===== config.mk =====
export PLATFORM = ihp-sg13g2
export DESIGN_NAME = csr_issue
export DESIGN_NICKNAME = d
export VERILOG_FILES = /design/src/rtl/csr_issue_pkg.sv /design/src/rtl/csr_issue_fifo.sv /design/src/rtl/csr_issue.sv
export SDC_FILE = /design/constraint.sdc
export NUM_CORES = 1
export LEC_CHECK = 0
export BUFFER_PORTS_ARGS = -buffer_cell sg13g2_buf_1
export CAP_MARGIN = 30
export CORE_UTILIZATION = 30
export CTS_BUF_LIST = sg13g2_buf_16
export DETAILED_ROUTE_END_ITERATION = 6
export HOLD_SLACK_MARGIN = 0.05
export PLACE_DENSITY = 0.57
export SETUP_SLACK_MARGIN = 0.02
export SYNTH_ARGS = -nofsm -noshare
export SYNTH_HDL_FRONTEND = slang
export SYNTH_SLANG_ARGS = --single-unit

===== constraint.sdc =====
create_clock -name clk -period 2.04 [get_ports clk]
set_input_delay 0.102 -clock clk [delete_from_list [all_inputs] [get_ports clk]]
set_output_delay 0.102 -clock clk [all_outputs]
set_load 0.02 [all_outputs]

===== src/rtl/csr_issue_pkg.sv =====
// Shared CSR issue definitions: payload layout, issue FSM states and op[1:0] codes.
// The csr unit imports this package too, so the op encoding lives in one place.
package csr_issue_pkg;

   localparam int unsigned OP_W       = 5;
   localparam int unsigned ROBID_W    = 7;
   localparam int unsigned RD_W       = 6;
   localparam int unsigned XLEN       = 32;
   localparam int unsigned CSR_ADDR_W = 12;

   typedef enum logic [1:0] {
      ST_IDLE      = 2'd0,
      ST_WAIT_HEAD = 2'd1,
      ST_ISSUE     = 2'd2,
      ST_DRAIN     = 2'd3
   } issue_state_e;

   typedef enum logic [1:0] {
      CSR_OP_READ  = 2'b00,
      CSR_OP_WRITE = 2'b01,
      CSR_OP_SET   = 2'b10,
      CSR_OP_CLEAR = 2'b11
   } csr_op_e;

   // Only the 12-bit CSR address of imm is kept; it is zero-extended on issue.
   typedef struct packed {
      logic [OP_W-1:0]       op;
      logic [ROBID_W-1:0]    robid;
      logic [RD_W-1:0]       rd;
      logic [XLEN-1:0]       op1;
      logic [CSR_ADDR_W-1:0] addr;
   } csr_entry_t;

   function automatic csr_op_e csr_op_kind(input logic [OP_W-1:0] op);
      return csr_op_e'(op[1:0]);
   endfunction

endpackage


===== src/rtl/csr_issue_fifo.sv =====
// In-order buffer of dispatched CSR instructions with push/pop/flush.
// Payload storage is left unreset; only pointers, count and flags are reset.
module csr_issue_fifo
   import csr_issue_pkg::*;
#(
   parameter int unsigned DEPTH = 2
) (
   input  logic       clk,
   input  logic       rst_n,
   input  logic       push_i,
   input  csr_entry_t push_data_i,
   input  logic       pop_i,
   input  logic       flush_i,
   output logic       full_o,
   output logic       empty_o,
   output csr_entry_t head_o
);

   localparam int unsigned PTR_W = (DEPTH > 1) ? $clog2(DEPTH) : 1;
   localparam int unsigned CNT_W = $clog2(DEPTH + 1);

   csr_entry_t       mem_q [DEPTH];
   logic [PTR_W-1:0] wr_ptr_q, wr_ptr_d;
   logic [PTR_W-1:0] rd_ptr_q, rd_ptr_d;
   logic [CNT_W-1:0] count_q, count_d;
   logic             full_q, empty_q;
   logic             push_ok, pop_ok;

   // A full buffer refuses a push even when the head pops in the same cycle.
   always_comb begin
      push_ok  = push_i && !full_q && !flush_i;
      pop_ok   = pop_i && !empty_q && !flush_i;
      wr_ptr_d = wr_ptr_q;
      rd_ptr_d = rd_ptr_q;
      count_d  = count_q;
      if (flush_i) begin
         wr_ptr_d = '0;
         rd_ptr_d = '0;
         count_d  = '0;
      end else begin
         if (push_ok) wr_ptr_d = PTR_W'(wr_ptr_q + 1'b1);
         if (pop_ok)  rd_ptr_d = PTR_W'(rd_ptr_q + 1'b1);
         case ({push_ok, pop_ok})
            2'b10:   count_d = CNT_W'(count_q + 1'b1);
            2'b01:   count_d = CNT_W'(count_q - 1'b1);
            default: count_d = count_q;
         endcase
      end
   end

   always_ff @(posedge clk or negedge rst_n) begin
      if (!rst_n) begin
         wr_ptr_q <= '0;
         rd_ptr_q <= '0;
         count_q  <= '0;
         full_q   <= 1'b0;
         empty_q  <= 1'b1;
      end else begin
         wr_ptr_q <= wr_ptr_d;
         rd_ptr_q <= rd_ptr_d;
         count_q  <= count_d;
         full_q   <= (count_d == CNT_W'(DEPTH));
         empty_q  <= (count_d == '0);
      end
   end

   always_ff @(posedge clk) begin
      if (push_ok) mem_q[wr_ptr_q] <= push_data_i;
   end

   assign full_o  = full_q;
   assign empty_o = empty_q;
   assign head_o  = mem_q[rd_ptr_q];

endmodule


===== src/rtl/csr_issue.sv =====
// CSR issue stage: buffers CSR instructions from rename and issues the head
// to the csr unit only once it is the oldest instruction in the ROB.
module csr_issue
   import csr_issue_pkg::*;
#(
   parameter int unsigned DEPTH = 2
) (
   input  logic                  clk,
   input  logic                  rst,
   input  logic                  dispatch_csr_valid,
   input  logic [OP_W-1:0]       dispatch_op,
   input  logic [ROBID_W-1:0]    dispatch_robid,
   input  logic [RD_W-1:0]       dispatch_rd,
   input  logic [XLEN-1:0]       dispatch_op1,
   input  logic [XLEN-1:0]       dispatch_imm,
   output logic                  csr_issue_stall,
   output logic                  rename_csr_write,
   output logic [OP_W-1:0]       rename_op,
   output logic [ROBID_W-1:0]    rename_robid,
   output logic [RD_W-1:0]       rename_rd,
   output logic [XLEN-1:0]       rename_op1,
   output logic [XLEN-1:0]       rename_imm,
   input  logic [ROBID_W-1:0]    rob_head_id,
   input  logic                  rob_flush,
   input  logic                  csr_valid
);

   issue_state_e         state_q, state_d;
   logic [ROBID_W-1:0]   issued_robid_q, issued_robid_d;
   csr_entry_t           push_entry, head;
   logic                 fifo_full, fifo_empty, pop;
   logic                 unused_imm_hi;

   assign push_entry = '{op:    dispatch_op,
                         robid: dispatch_robid,
                         rd:    dispatch_rd,
                         op1:   dispatch_op1,
                         addr:  dispatch_imm[CSR_ADDR_W-1:0]};
   assign unused_imm_hi = ^dispatch_imm[XLEN-1:CSR_ADDR_W];
   assign pop = (state_q == ST_ISSUE);

   csr_issue_fifo #(.DEPTH(DEPTH)) u_fifo (
      .clk         (clk),
      .rst_n       (rst),
      .push_i      (dispatch_csr_valid),
      .push_data_i (push_entry),
      .pop_i       (pop),
      .flush_i     (rob_flush),
      .full_o      (fifo_full),
      .empty_o     (fifo_empty),
      .head_o      (head)
   );

   assign csr_issue_stall = fifo_full;

   always_ff @(posedge clk or negedge rst) begin
      if (!rst) begin
         state_q        <= ST_IDLE;
         issued_robid_q <= '0;
      end else begin
         state_q        <= state_d;
         issued_robid_q <= issued_robid_d;
      end
   end

   // DRAIN holds until the ROB head moves off the robid just issued (retired).
   always_comb begin
      state_d        = state_q;
      issued_robid_d = issued_robid_q;
      if (rob_flush) begin
         state_d = ST_IDLE;
      end else begin
         case (state_q)
            ST_IDLE:      if (!fifo_empty) state_d = ST_WAIT_HEAD;
            ST_WAIT_HEAD: if (head.robid == rob_head_id && !csr_valid) state_d = ST_ISSUE;
            ST_ISSUE: begin
               issued_robid_d = head.robid;
               state_d        = ST_DRAIN;
            end
            ST_DRAIN:     if (issued_robid_q != rob_head_id) state_d = ST_IDLE;
            default:      state_d = ST_IDLE;
         endcase
      end
   end

   // A flush in the ISSUE cycle kills the pulse; data is zero whenever no pulse.
   always_comb begin
      rename_csr_write = 1'b0;
      rename_op        = '0;
      rename_robid     = '0;
      rename_rd        = '0;
      rename_op1       = '0;
      rename_imm       = '0;
      if (state_q == ST_ISSUE && !rob_flush) begin
         rename_csr_write = 1'b1;
         rename_op        = head.op;
         rename_robid     = head.robid;
         rename_rd        = head.rd;
         rename_op1       = head.op1;
         rename_imm       = XLEN'(head.addr);
      end
   end

endmodule


==> summary.txt, run 1 <==
Routing
  • 1st-pass router iterations: 4
  • Total Wirelength: ~23000 µm
  • DR iter-0 viols: 165
  • Remaining antenna violation count after routing: 0
  • DRC Markers: 0
  • DR WL/cell: 24.2 µm
  • Vias: 4754
  • Vias per cell: approximately 4.9

Logic synthesis
  • Yosys warning count: 1
  • Count leader, synth: dfrbpq_1
  • Sequential-to-total area share from yosys stat: 0.574
  • Post-Syn Area: 11900 µm²
  • Top cell type's share of synthesized area: 0.574
  • Yosys cell types: 26
  • Yosys top cell by area: dfrbpq_1
  • Dominant synthesized flop cell: dfrbpq_1
  • Syn Area/Cell: ~21 µm²
  • Flops & latches, synth: between 100 and 150
  • Commonest cells post-synth: dfrbpq_1, mux2_1, nor2b_1, nor2_1, a21oi_1
  • Synth top area cells: dfrbpq_1, mux2_1, nor2b_1
  • Cells after Synth: 560

Timing
  • Worst Max-Slew Pin Slew: around 270 ps
  • Max-Slew Margin vs Limit: 0.892
  • Final worst setup slack: 390 ps
  • Fin crit period: approximately 1700 ps
  • Fmax: between 600 and 700 MHz
  • # setup viols final: 0
  • RSZ-0062 raised after global routing: no
  • Total negative slack: 0 ps
  • Final Max Tran Viols: 0
  • Pins over their fanout limit: 1
  • Final worst-path cycle share: 0.809
  • Clk_skew: roughly 4.7 ps
  • Final Hold Vio Count: 0

Setup path
  • R2R cell count: 7
  • WS Path Type: reg2out
  • CP max FO: 8
  • Reg-to-reg critical path startpoint: u_fifo.rd_ptr_q$_DFFE_PN0P_
  • Worst r2r dst: state_q[1]$_DFFE_PN0P_
  • Critical path startpoint category: register
  • Worst path arrival time: around 1600 ps
  • CP Data Required Time: just under 2000 ps
  • CP Capture Type: primary output
  • Reg2reg setup slack: just over 600 ps

Floorplan
  • FP Rows: 52
  • Core ar.: between 30000 and 40000 µm²
  • Die Width: roughly 230 µm
  • Die height: roughly 230 µm
  • Io pins: roughly 180
  • Tapcells: 0
  • Initial Util: 0.304
  • DIE AREA: ~55000 µm²

Final layout
  • Nets: around 1000
  • Post-route insts no fill: approximately 960
  • Layout area overhead: 44.5%
  • Fraction of layout cells with a size suffix above 1: 0.0591
  • Antenna diodes: 0

Placed design
  • DP Cell Count: about 840
  • Port bufs: roughly 140
  • Dpl hpwl: roughly 17000 µm
  • Place WS: 615 ps
  • Final GP Congestion: ~0.53

GRT
  • Gr ovfl total: 0
  • Overall routing resource usage: 0.0575
  • Pin count of the biggest net entering global routing: 17
  • Global-route wire length before repair: about 36000 µm
  • Vias in the first global route: 5340
  • Antenna violations before repair: 0

Clocking
  • Clock Latency Late Sink: roughly 290 ps
  • CTS tree: built
  • Clock-pin slew on the worst setup and hold paths: ~20 ps
  • Root Buffer: buf_16
  • Post-CTS Setup Repair Bufs: 0
  • Num Clock Sinks: around 140
  • CTS resizes: 0
  • Cts bufs inserted: 49
  • H-tree depth: 5
  • Post-CTS Hold Buffers: 63
  • Clk buf depth: 3

Min path
  • Hold WC Path Type: in2async

Outcome
  • Failing checks: fanout limit
  • Status: finished, violations left

Power and ir drop
  • Peak supply drop: 4.90 mV
  • PD cells: approximately 630 nW/µm²
  • Static leakage: around 1500 nW

Run
  • Max Cap Viol: 0
[per-layer routing]
metal | up-vias | wire length, µm | GRT usage
Metal1 | 2653 | - | -
Metal2 | 2082 | 12400 | 0.137
Metal3 | 19 | 10800 | 0.0969
Metal4 | 0 | 184 | 0
Metal5 | - | 0 | 0
[area by class of cell]
cell class,count,area [µm²]
inverters,3,16.3
flip-flops and latches,139,6810
tie cells,144,1050
multi-input cells,360,4520
clock inverters,11,59.9
repair buffers,258,2450
clock buffers,49,2220
fillers,2277,21800
[sequential cells by signal, summed over array words and instances (netlist names)]
register,cells
state_q,2
u_fifo.count_q,2
u_fifo.rd_ptr_q,1
u_fifo.wr_ptr_q,1
u_fifo.full_o,1
issued_robid_q,7
u_fifo.mem_q,124
u_fifo.empty_o,1
[logic make-up after synthesis]
family	Yosys count	share of synthesized area
compound gates	65	0.0519
buf+inv	59	0.0427
simple gates	144	0.104
mux	132	0.202
flops	139	0.574
xor+xnor	19	0.0233
other cells	2	0.00122
[power by group]
| part | total, mW | internal, mW | switching [mW] |
|---|---|---|---|
| sequential | 5.08 | 4.81 | 0.264 |
| clock | 4.70 | 3.49 | 1.21 |
| combinational | 1.08 | 0.718 | 0.361 |
| total | 10.9 | 9.02 | 1.83 |
[worst max path at each step]
stage                                      from                     end  slack (ps)  cells past startpoint
finish              u_fifo.rd_ptr_q$_DFFE_PN0P_          rename_op1[21]         390                      8
global route        u_fifo.rd_ptr_q$_DFFE_PN0P_          rename_op1[21]         160                      8
CTS                 u_fifo.rd_ptr_q$_DFFE_PN0P_          rename_op1[21]         320                      8
detailed placement  u_fifo.rd_ptr_q$_DFFE_PN0P_  state_q[1]$_DFFE_PN0P_         610                      7
global placement    u_fifo.rd_ptr_q$_DFFE_PN0P_  state_q[0]$_DFFE_PN0P_         630                      7
floorplan           u_fifo.rd_ptr_q$_DFFE_PN0P_  state_q[1]$_DFFE_PN0P_        1010                      6
[cells in the final DEF, fill, tap and decap left out, types with 7 or more instances in the layout]
master	netlist	routed
a21o_1	7	7
mux2_1	132	132
dfrbpq_1	139	139
xnor2_1	15	15
inv_1	3	14
dlygate4sd3_1	0	63
nor2b_1	62	62
tiehi	1	124
buf_1	33	190
a21oi_1	56	56
tielo	1	20
nor2_1	61	61
buf_16	1	49
[stage by stage]
step	power, mW	hold WS, ps	area, µm²	util
after global placement	6.08	306	13800	0.355
final	10.9	77.3	17100	0.440
after global routing	11.2	62.2	17100	0.440
after detailed placement	6.10	307	13800	0.355
after CTS	10.9	58.8	17100	0.440
after floorplan	5.85	199	12900	-
[worst max-delay path, cell delays in order, from the launching register on]
cell and delay [ps]:
dfrbpq_1 270, buf_1 220, buf_1 170, buf_1 150, buf_1 160, nor2b_1 50
a21oi_1 70, nor2_1 40, buf_1 120
Note: power is estimated with default switching activity, not from simulation.
==> inputs of run 2 (changes only) <==
==> constraint.sdc (replaced) <==
create_clock -name clk -period 1.6 [get_ports clk]
set_input_delay 0.08 -clock clk [delete_from_list [all_inputs] [get_ports clk]]
set_output_delay 0.08 -clock clk [all_outputs]
set_load 0.02 [all_outputs]
==> summary.txt, run 2 (same netlist as run 1, synthesis figures left out) <==
Setup path
  • Critical path startpoint category: input pin
  • CP Capture Type: primary output
  • Buffers and inverters on the worst path: 6 (+1)
  • CP max stage delay: 360 ps (+90 ps)
  • CP max FO: 8 (unchanged)
  • Worst path most repeated cell: buf_1
  • WS Path Type: in2out
  • Critical path cell sequence: dlygate4sd3_1 -> buf_1 -> nor2b_2 -> nand2b_1 -> buf_2 -> buf_1 -> buf_1 -> nor2b_1 -> buf_2
  • Worst path slowest cell: dlygate4sd3_1
  • Worst path arrival time: 1380 ps (-170 ps)
  • CP Data Required Time: 1520 ps (-420 ps)
  • Crit path max-delay family: buffers and inverters

Timing
  • Worst Max-Slew Pin Slew: 284 ps (+13.3 ps)
  • Clk_skew: 3.90 ps (-0.789 ps)
  • # setup viols final: 0 (unchanged)
  • Final Max Tran Viols: 0 (unchanged)
  • Max-Slew Margin vs Limit: 0.887 (-0.00532)
  • Final Hold Vio Count: 0 (unchanged)
  • RSZ-0062 raised after global routing: yes
  • Pins over their fanout limit: 1 (unchanged)
  • Final worst-path cycle share: 0.911
  • Fmax: between 600 and 700 MHz
  • Fin crit period: 1460 ps
  • Total negative slack: 0 ps (unchanged)

Final layout
  • Layout area overhead: 45.4%
  • Fill cells: 2277 (unchanged)
  • Antenna diodes: 0 (unchanged)
  • Most common cell after layout, fill and taps aside: buf_1
  • Nets: 1053 (+0.38%)
  • Fraction of layout cells with a size suffix above 1: 0.0806 (+0.0214)
  • Reg with most FFs: u_fifo.mem_q
  • Regs by FF count: u_fifo.mem_q (124), issued_robid_q (7)
  • Post-route insts no fill: 968 (+0.41%)
  • Number of flip-flops in the largest register: 124 (unchanged)
  • Highest-count cells in the layout ignoring fill and taps: buf_1, dfrbpq_1, mux2_1
  • Finished Cell Area: 17200 µm² (+0.65%)

Floorplan
  • Die height: 234 µm (unchanged)
  • Initial Util: 0.304 (unchanged)
  • DIE AREA: 54700 µm² (unchanged)
  • Core ar.: 39000 µm² (unchanged)
  • FP Rows: 52 (unchanged)
  • Tapcells: 0 (unchanged)
  • Io pins: 178 (unchanged)
  • Die Width: 234 µm (unchanged)

Power and ir drop
  • Peak supply drop: 9.68 mV (+98%)
  • Switching fraction of total power: 0.167 (-0.00181)
  • Static leakage: 1500 nW (-0.30%)
  • Flop pwr share: 0.468 (about the same)
  • PD cells: 801 nW/µm² (+26%)
  • Sw power: 2.31 mW (+26%)
  • Clock network fraction of total power: 0.432 (about the same)
  • Comb power frac: 0.100 (about the same)
  • Pint: 11.5 mW (+28%)

GRT
  • Antenna violations before repair: 0 (unchanged)
  • Pin count of the biggest net entering global routing: 17 (unchanged)
  • Overall routing resource usage: 0.0564 (-0.00114)
  • Gr ovfl total: 0 (unchanged)
  • Global-route wire length before repair: 35400 µm (-1.7%)
  • Vias in the first global route: 5356 (+0.30%)

Placed design
  • DP Cell Count: 844 (+0.36%)
  • Final GP Congestion: 0.532 (-0.41%)
  • Placed cell areas: 13900 µm² (+0.50%)
  • Port bufs: 137 (unchanged)
  • Dpl hpwl: 17300 µm (-0.62%)

Routing
  • Vias: 4682 (-1.5%)
  • Remaining antenna violation count after routing: 0 (unchanged)
  • 1st-pass router iterations: 4 (unchanged)
  • DR iter-0 viols: 101 (-39%)
  • DR WL/cell: 23.5 µm (-3.1%)
  • Total Wirelength: 22700 µm (-2.7%)
  • DRC Markers: 0 (unchanged)
  • Vias per cell: 4.84 (-1.9%)

Min path
  • Hold WC Path Type: in2reg

Clocking
  • Num Clock Sinks: 139 (unchanged)
  • H-tree depth: 5 (unchanged)
  • Clk buf depth: 3 (unchanged)
  • Clock Latency Late Sink: 280 ps (about the same)
  • CTS tree: built
  • Root Buffer: buf_16
  • Post-CTS Setup Repair Bufs: 0 (unchanged)
  • Clock-pin slew on the worst setup and hold paths: 20 ps (about the same)
  • Cts bufs inserted: 49 (unchanged)

Outcome
  • Status: finished, violations left
  • Failing checks: fanout limit

Run
  • Max Cap Viol: 0 (unchanged)
## run 2: final timing paths
| kind | from | to | slack (ps) | depth (start not counted) |
|---|---|---|---|---|
| max in group asynchronous | rst | issued_robid_q[3]$_DFFE_PN0P_ | 930 | 3 |
| min | csr_valid | state_q[1]$_DFFE_PN0P_ | 100 | 4 |
| max | rob_flush | rename_robid[6] | 140 | 9 |
| max reg2reg | u_fifo.full_o$_DFF_PN0_ | u_fifo.mem_q[1][23]$_DFFE_PP_ | 380 | 5 |
| min in group asynchronous | rst | u_fifo.rd_ptr_q$_DFFE_PN0P_ | 410 | 2 |
| min reg2reg | u_fifo.mem_q[0][43]$_DFFE_PP_ | u_fifo.mem_q[0][43]$_DFFE_PP_ | 310 | 1 |
## run 2: worst min-delay path, delay by kind of cell
family,cells,cell delay (ps)
buffers and inverters,1,50
AND/OR/NAND/NOR,3,220
## run 2: power groups by stage
stage | clock network (mW) | registers, mW | logic, mW
floorplan | 0 | 6.39 | 1.08
global route | 6.23 | 6.55 | 1.53
finish | 5.97 | 6.47 | 1.38
detailed placement | 0 | 6.51 | 1.28
CTS | 6.05 | 6.48 | 1.39
global placement | 0 | 6.49 | 1.27
## run 2: metrics by stage
stage / setup WS, ps / utilization / hold slack, ps / power, mW
4_1_cts: 38.3 / 0.442 / 65.7 / 13.9
5_1_grt: 18.7 / 0.442 / 89.2 / 14.3
6_report: 142 / 0.442 / 98.6 / 13.8
3_3_place_gp: 242 / 0.356 / 285 / 7.77
3_5_place_dp: 238 / 0.356 / 285 / 7.79
2_1_floorplan: 572 / - / 177 / 7.46
## run 2: area by class of cell
class	count	area (µm²)	share of cell area
Multi-Input combinational cell	360	4520	0.262
Clock inverter	11	59.9	0.00347
Sequential cell	139	6810	0.395
Inverter	3	16.3	0.000947
Clock buffer	49	2220	0.129
Timing Repair Buffer	262	2560	0.149
Tie cell	144	1050	0.0606
## run 2: timing repair
item                                    4_1_cts  5_1_grt
endpoints found under the setup margin       24       22
hold buffers                                 64        0
resized for setup                             2       10
pin swaps                                     0        0
hold endpoints to repair                    129        0
## run 2: per-layer routing
layer / vias up / track usage / routed length, µm
Metal3: 12 / 0.0981 / 10600
Metal5: - / 0 / 0
Metal4: 0 / 0 / 140
Metal1: 2661 / - / -
Metal2: 2009 / 0.130 / 12000
==> inputs of run 3 (changes only) <==
--- a/config.mk
+++ b/config.mk
@@ -7,11 +7,11 @@
 export LEC_CHECK = 0
 export BUFFER_PORTS_ARGS = -buffer_cell sg13g2_buf_1
 export CAP_MARGIN = 30
-export CORE_UTILIZATION = 30
+export CORE_UTILIZATION = 40
 export CTS_BUF_LIST = sg13g2_buf_16
 export DETAILED_ROUTE_END_ITERATION = 6
 export HOLD_SLACK_MARGIN = 0.05
-export PLACE_DENSITY = 0.57
+export PLACE_DENSITY = 0.71
 export SETUP_SLACK_MARGIN = 0.02
 export SYNTH_ARGS = -nofsm -noshare
 export SYNTH_HDL_FRONTEND = slang
==> summary.txt, run 3 (same netlist as run 1, synthesis figures left out) <==
Power and ir drop
  • Peak supply drop: 8.91 mV (-8.0%)
  • Pwr Total: 13.8 mW (about the same)
  • PD cells: 805 nW/µm² (+0.45%)
  • Static leakage: 911 nW (-39%)

Timing
  • Clk_skew: 15.2 ps (+11.3 ps)
  • Fmax: 699 MHz (+1.8%)
  • Final worst setup slack: 168 ps (+26.1 ps)
  • RSZ-0062 raised after global routing: no
  • # setup viols final: 0 (unchanged)
  • Max-Slew Margin vs Limit: 0.901 (+0.0138)
  • Pins over their fanout limit: 1 (unchanged)
  • Final worst-path cycle share: 0.895 (-0.0163)
  • Worst Max-Slew Pin Slew: 249 ps (-34.6 ps)
  • Final Max Tran Viols: 0 (unchanged)
  • Fin crit period: 1430 ps (-26.1 ps)
  • Total negative slack: 0 ps (unchanged)
  • Final Hold Vio Count: 0 (unchanged)

Final layout
  • Layout area overhead: 44.9%
  • Reg with most FFs: u_fifo.mem_q
  • Number of flip-flops in the largest register: 124 (unchanged)
  • Multi-input gate area: 4530 µm² (+0.12%)
  • FF/Latch Area: 6810 µm² (unchanged)
  • Most common cell after layout, fill and taps aside: buf_1
  • Highest-count cells in the layout ignoring fill and taps: buf_1, dfrbpq_1, mux2_1
  • Fraction of layout cells with a size suffix above 1: 0.0683 (-0.0123)
  • Regs by FF count: u_fifo.mem_q (124), issued_robid_q (7)
  • Nets: 1051 (-0.19%)
  • Fill cells: 1427 (-37%)
  • Antenna diodes: 0 (unchanged)

Min path
  • Hold WC Path Type: in2reg
  • Worst hold path depth: 4 (unchanged)

Floorplan
  • Io pins: 178 (unchanged)
  • Die height: 207 µm (-11%)
  • Core ar.: 29200 µm² (-25%)
  • FP Rows: 45 (-13%)
  • Tapcells: 0 (unchanged)
  • Die Width: 207 µm (-11%)
  • DIE AREA: 42900 µm² (-21%)
  • Initial Util: 0.406 (+0.101)

GRT
  • Antenna violations before repair: 0 (unchanged)
  • Gr ovfl total: 0 (unchanged)
  • Global-route wire length before repair: 35600 µm (+0.75%)
  • Vias in the first global route: 5249 (-2.0%)
  • Overall routing resource usage: 0.0733 (+0.0170)
  • Pin count of the biggest net entering global routing: 17 (unchanged)

Clocking
  • H-tree depth: 5 (unchanged)
  • CTS tree: built
  • Clock Latency Late Sink: 300 ps (+20 ps)
  • Clk buf depth: 3 (unchanged)
  • Root Buffer: buf_16
  • Num Clock Sinks: 139 (unchanged)
  • Post-CTS Setup Repair Bufs: 0 (unchanged)
  • Cts bufs inserted: 49 (unchanged)
  • Clock-pin slew on the worst setup and hold paths: 20 ps (about the same)

Placed design
  • Port bufs: 137 (unchanged)
  • Dpl hpwl: 16600 µm (-4.5%)
  • Place WS: 306 ps (+68.0 ps)
  • Final GP Congestion: 0.534 (+0.43%)

Outcome
  • Failing checks: fanout limit
  • Status: finished, violations left

Setup path
  • Critical path startpoint category: register
  • Crit path max-delay family: buffers and inverters
  • CP max FO: 8 (unchanged)
  • Worst path arrival time: 1350 ps (-30 ps)
  • Worst path slowest cell: dfrbpq_2
  • CP Capture Type: primary output
  • CP Data Required Time: 1520 ps (about the same)
  • Critical path cell sequence: buf_2 -> buf_1 -> buf_2 -> nor2b_1 -> a21oi_1 -> nor2_1 -> buf_1
  • WS Path Type: reg2out
  • CP max stage delay: 250 ps (-110 ps)
  • R2R cell count: 5 (unchanged)
  • Buffers and inverters on the worst path: 4 (-2)
  • WP depth: 7 (-2)

Routing
  • Metal2 wire length: 12700 µm (+5.4%)
  • DR WL/cell: 23.7 µm (+0.78%)
  • Metal4 WL post-DR: 332 µm (+140%)
  • Total Wirelength: 22900 µm (+0.58%)
  • Vias per cell: 4.96 (+2.5%)
  • 1st-pass router iterations: 4 (unchanged)
  • DR iter-0 viols: 103 (+2.0%)
  • Top routing layer used: Metal4
  • Remaining antenna violation count after routing: 0 (unchanged)
  • Routed wl Metal3: 9860 µm (-6.8%)
  • DRC Markers: 0 (unchanged)
  • Vias: 4791 (+2.3%)

Run
  • Max Cap Viol: 0 (unchanged)
[run 3: path summary, 6_finish.rpt]
check / from / end / slack [ps]
setup / recovery: u_fifo.rd_ptr_q$_DFFE_PN0P_ / rename_op1[13] / 170
hold / removal: dispatch_csr_valid / u_fifo.wr_ptr_q$_DFFE_PN0P_ / 100
setup reg to reg: u_fifo.full_o$_DFF_PN0_ / u_fifo.mem_q[1][52]$_DFFE_PP_ / 390
hold reg to reg: u_fifo.mem_q[0][33]$_DFFE_PP_ / u_fifo.mem_q[0][33]$_DFFE_PP_ / 310
max in group asynchronous: rst / u_fifo.wr_ptr_q$_DFFE_PN0P_ / 1170
min in group asynchronous: rst / issued_robid_q[5]$_DFFE_PN0P_ / 150
[run 3: power by group]
group	total, mW	switching [mW]	internal, mW
clock network	5.94	1.49	4.45
logic	1.40	0.480	0.920
registers	6.49	0.350	6.14
[run 3: area by class of cell]
type                            instances  share of cell area
Clock buffer                           49               0.129
Clock inverter                         11             0.00349
Inverter                                3            0.000951
Multi-Input combinational cell        360               0.264
Sequential cell                       139               0.396
Tie cell                              144              0.0608
Timing Repair Buffer                  260               0.145
[run 3: repair_timing]
action / in CTS / in global routing
setup endpoints to repair: 6 / 46
endpoints found under the hold margin: 125 / 0
pin swaps: 0 / 0
gates resized for setup: 1 / 6
hold buffers: 63 / 0
[run 3: stage by stage]
stage / util / hold slack, ps / area, µm² / cells
6_report: 0.588 / 101 / 17200 / 966
4_1_cts: 0.587 / 75.2 / 17200 / 966
3_3_place_gp: 0.474 / 284 / 13900 / 843
3_5_place_dp: 0.474 / 286 / 13900 / 843
2_1_floorplan: - / 177 / 12900 / 702
5_1_grt: 0.588 / 73.6 / 17200 / 966
[run 3: per-layer routing]
layer | vias up | track usage
Metal1 | 2662 | -
Metal5 | - | 0
Metal2 | 2079 | 0.186
Metal3 | 50 | 0.114
Metal4 | 0 | 0.000414
[run 3: tightest hold or removal path, delay by kind of cell]
| family | cells | cell delay, ps |
|---|---|---|
| simple gates | 2 | 130 |
| xor+xnor | 1 | 80 |
| buf+inv | 1 | 60 |
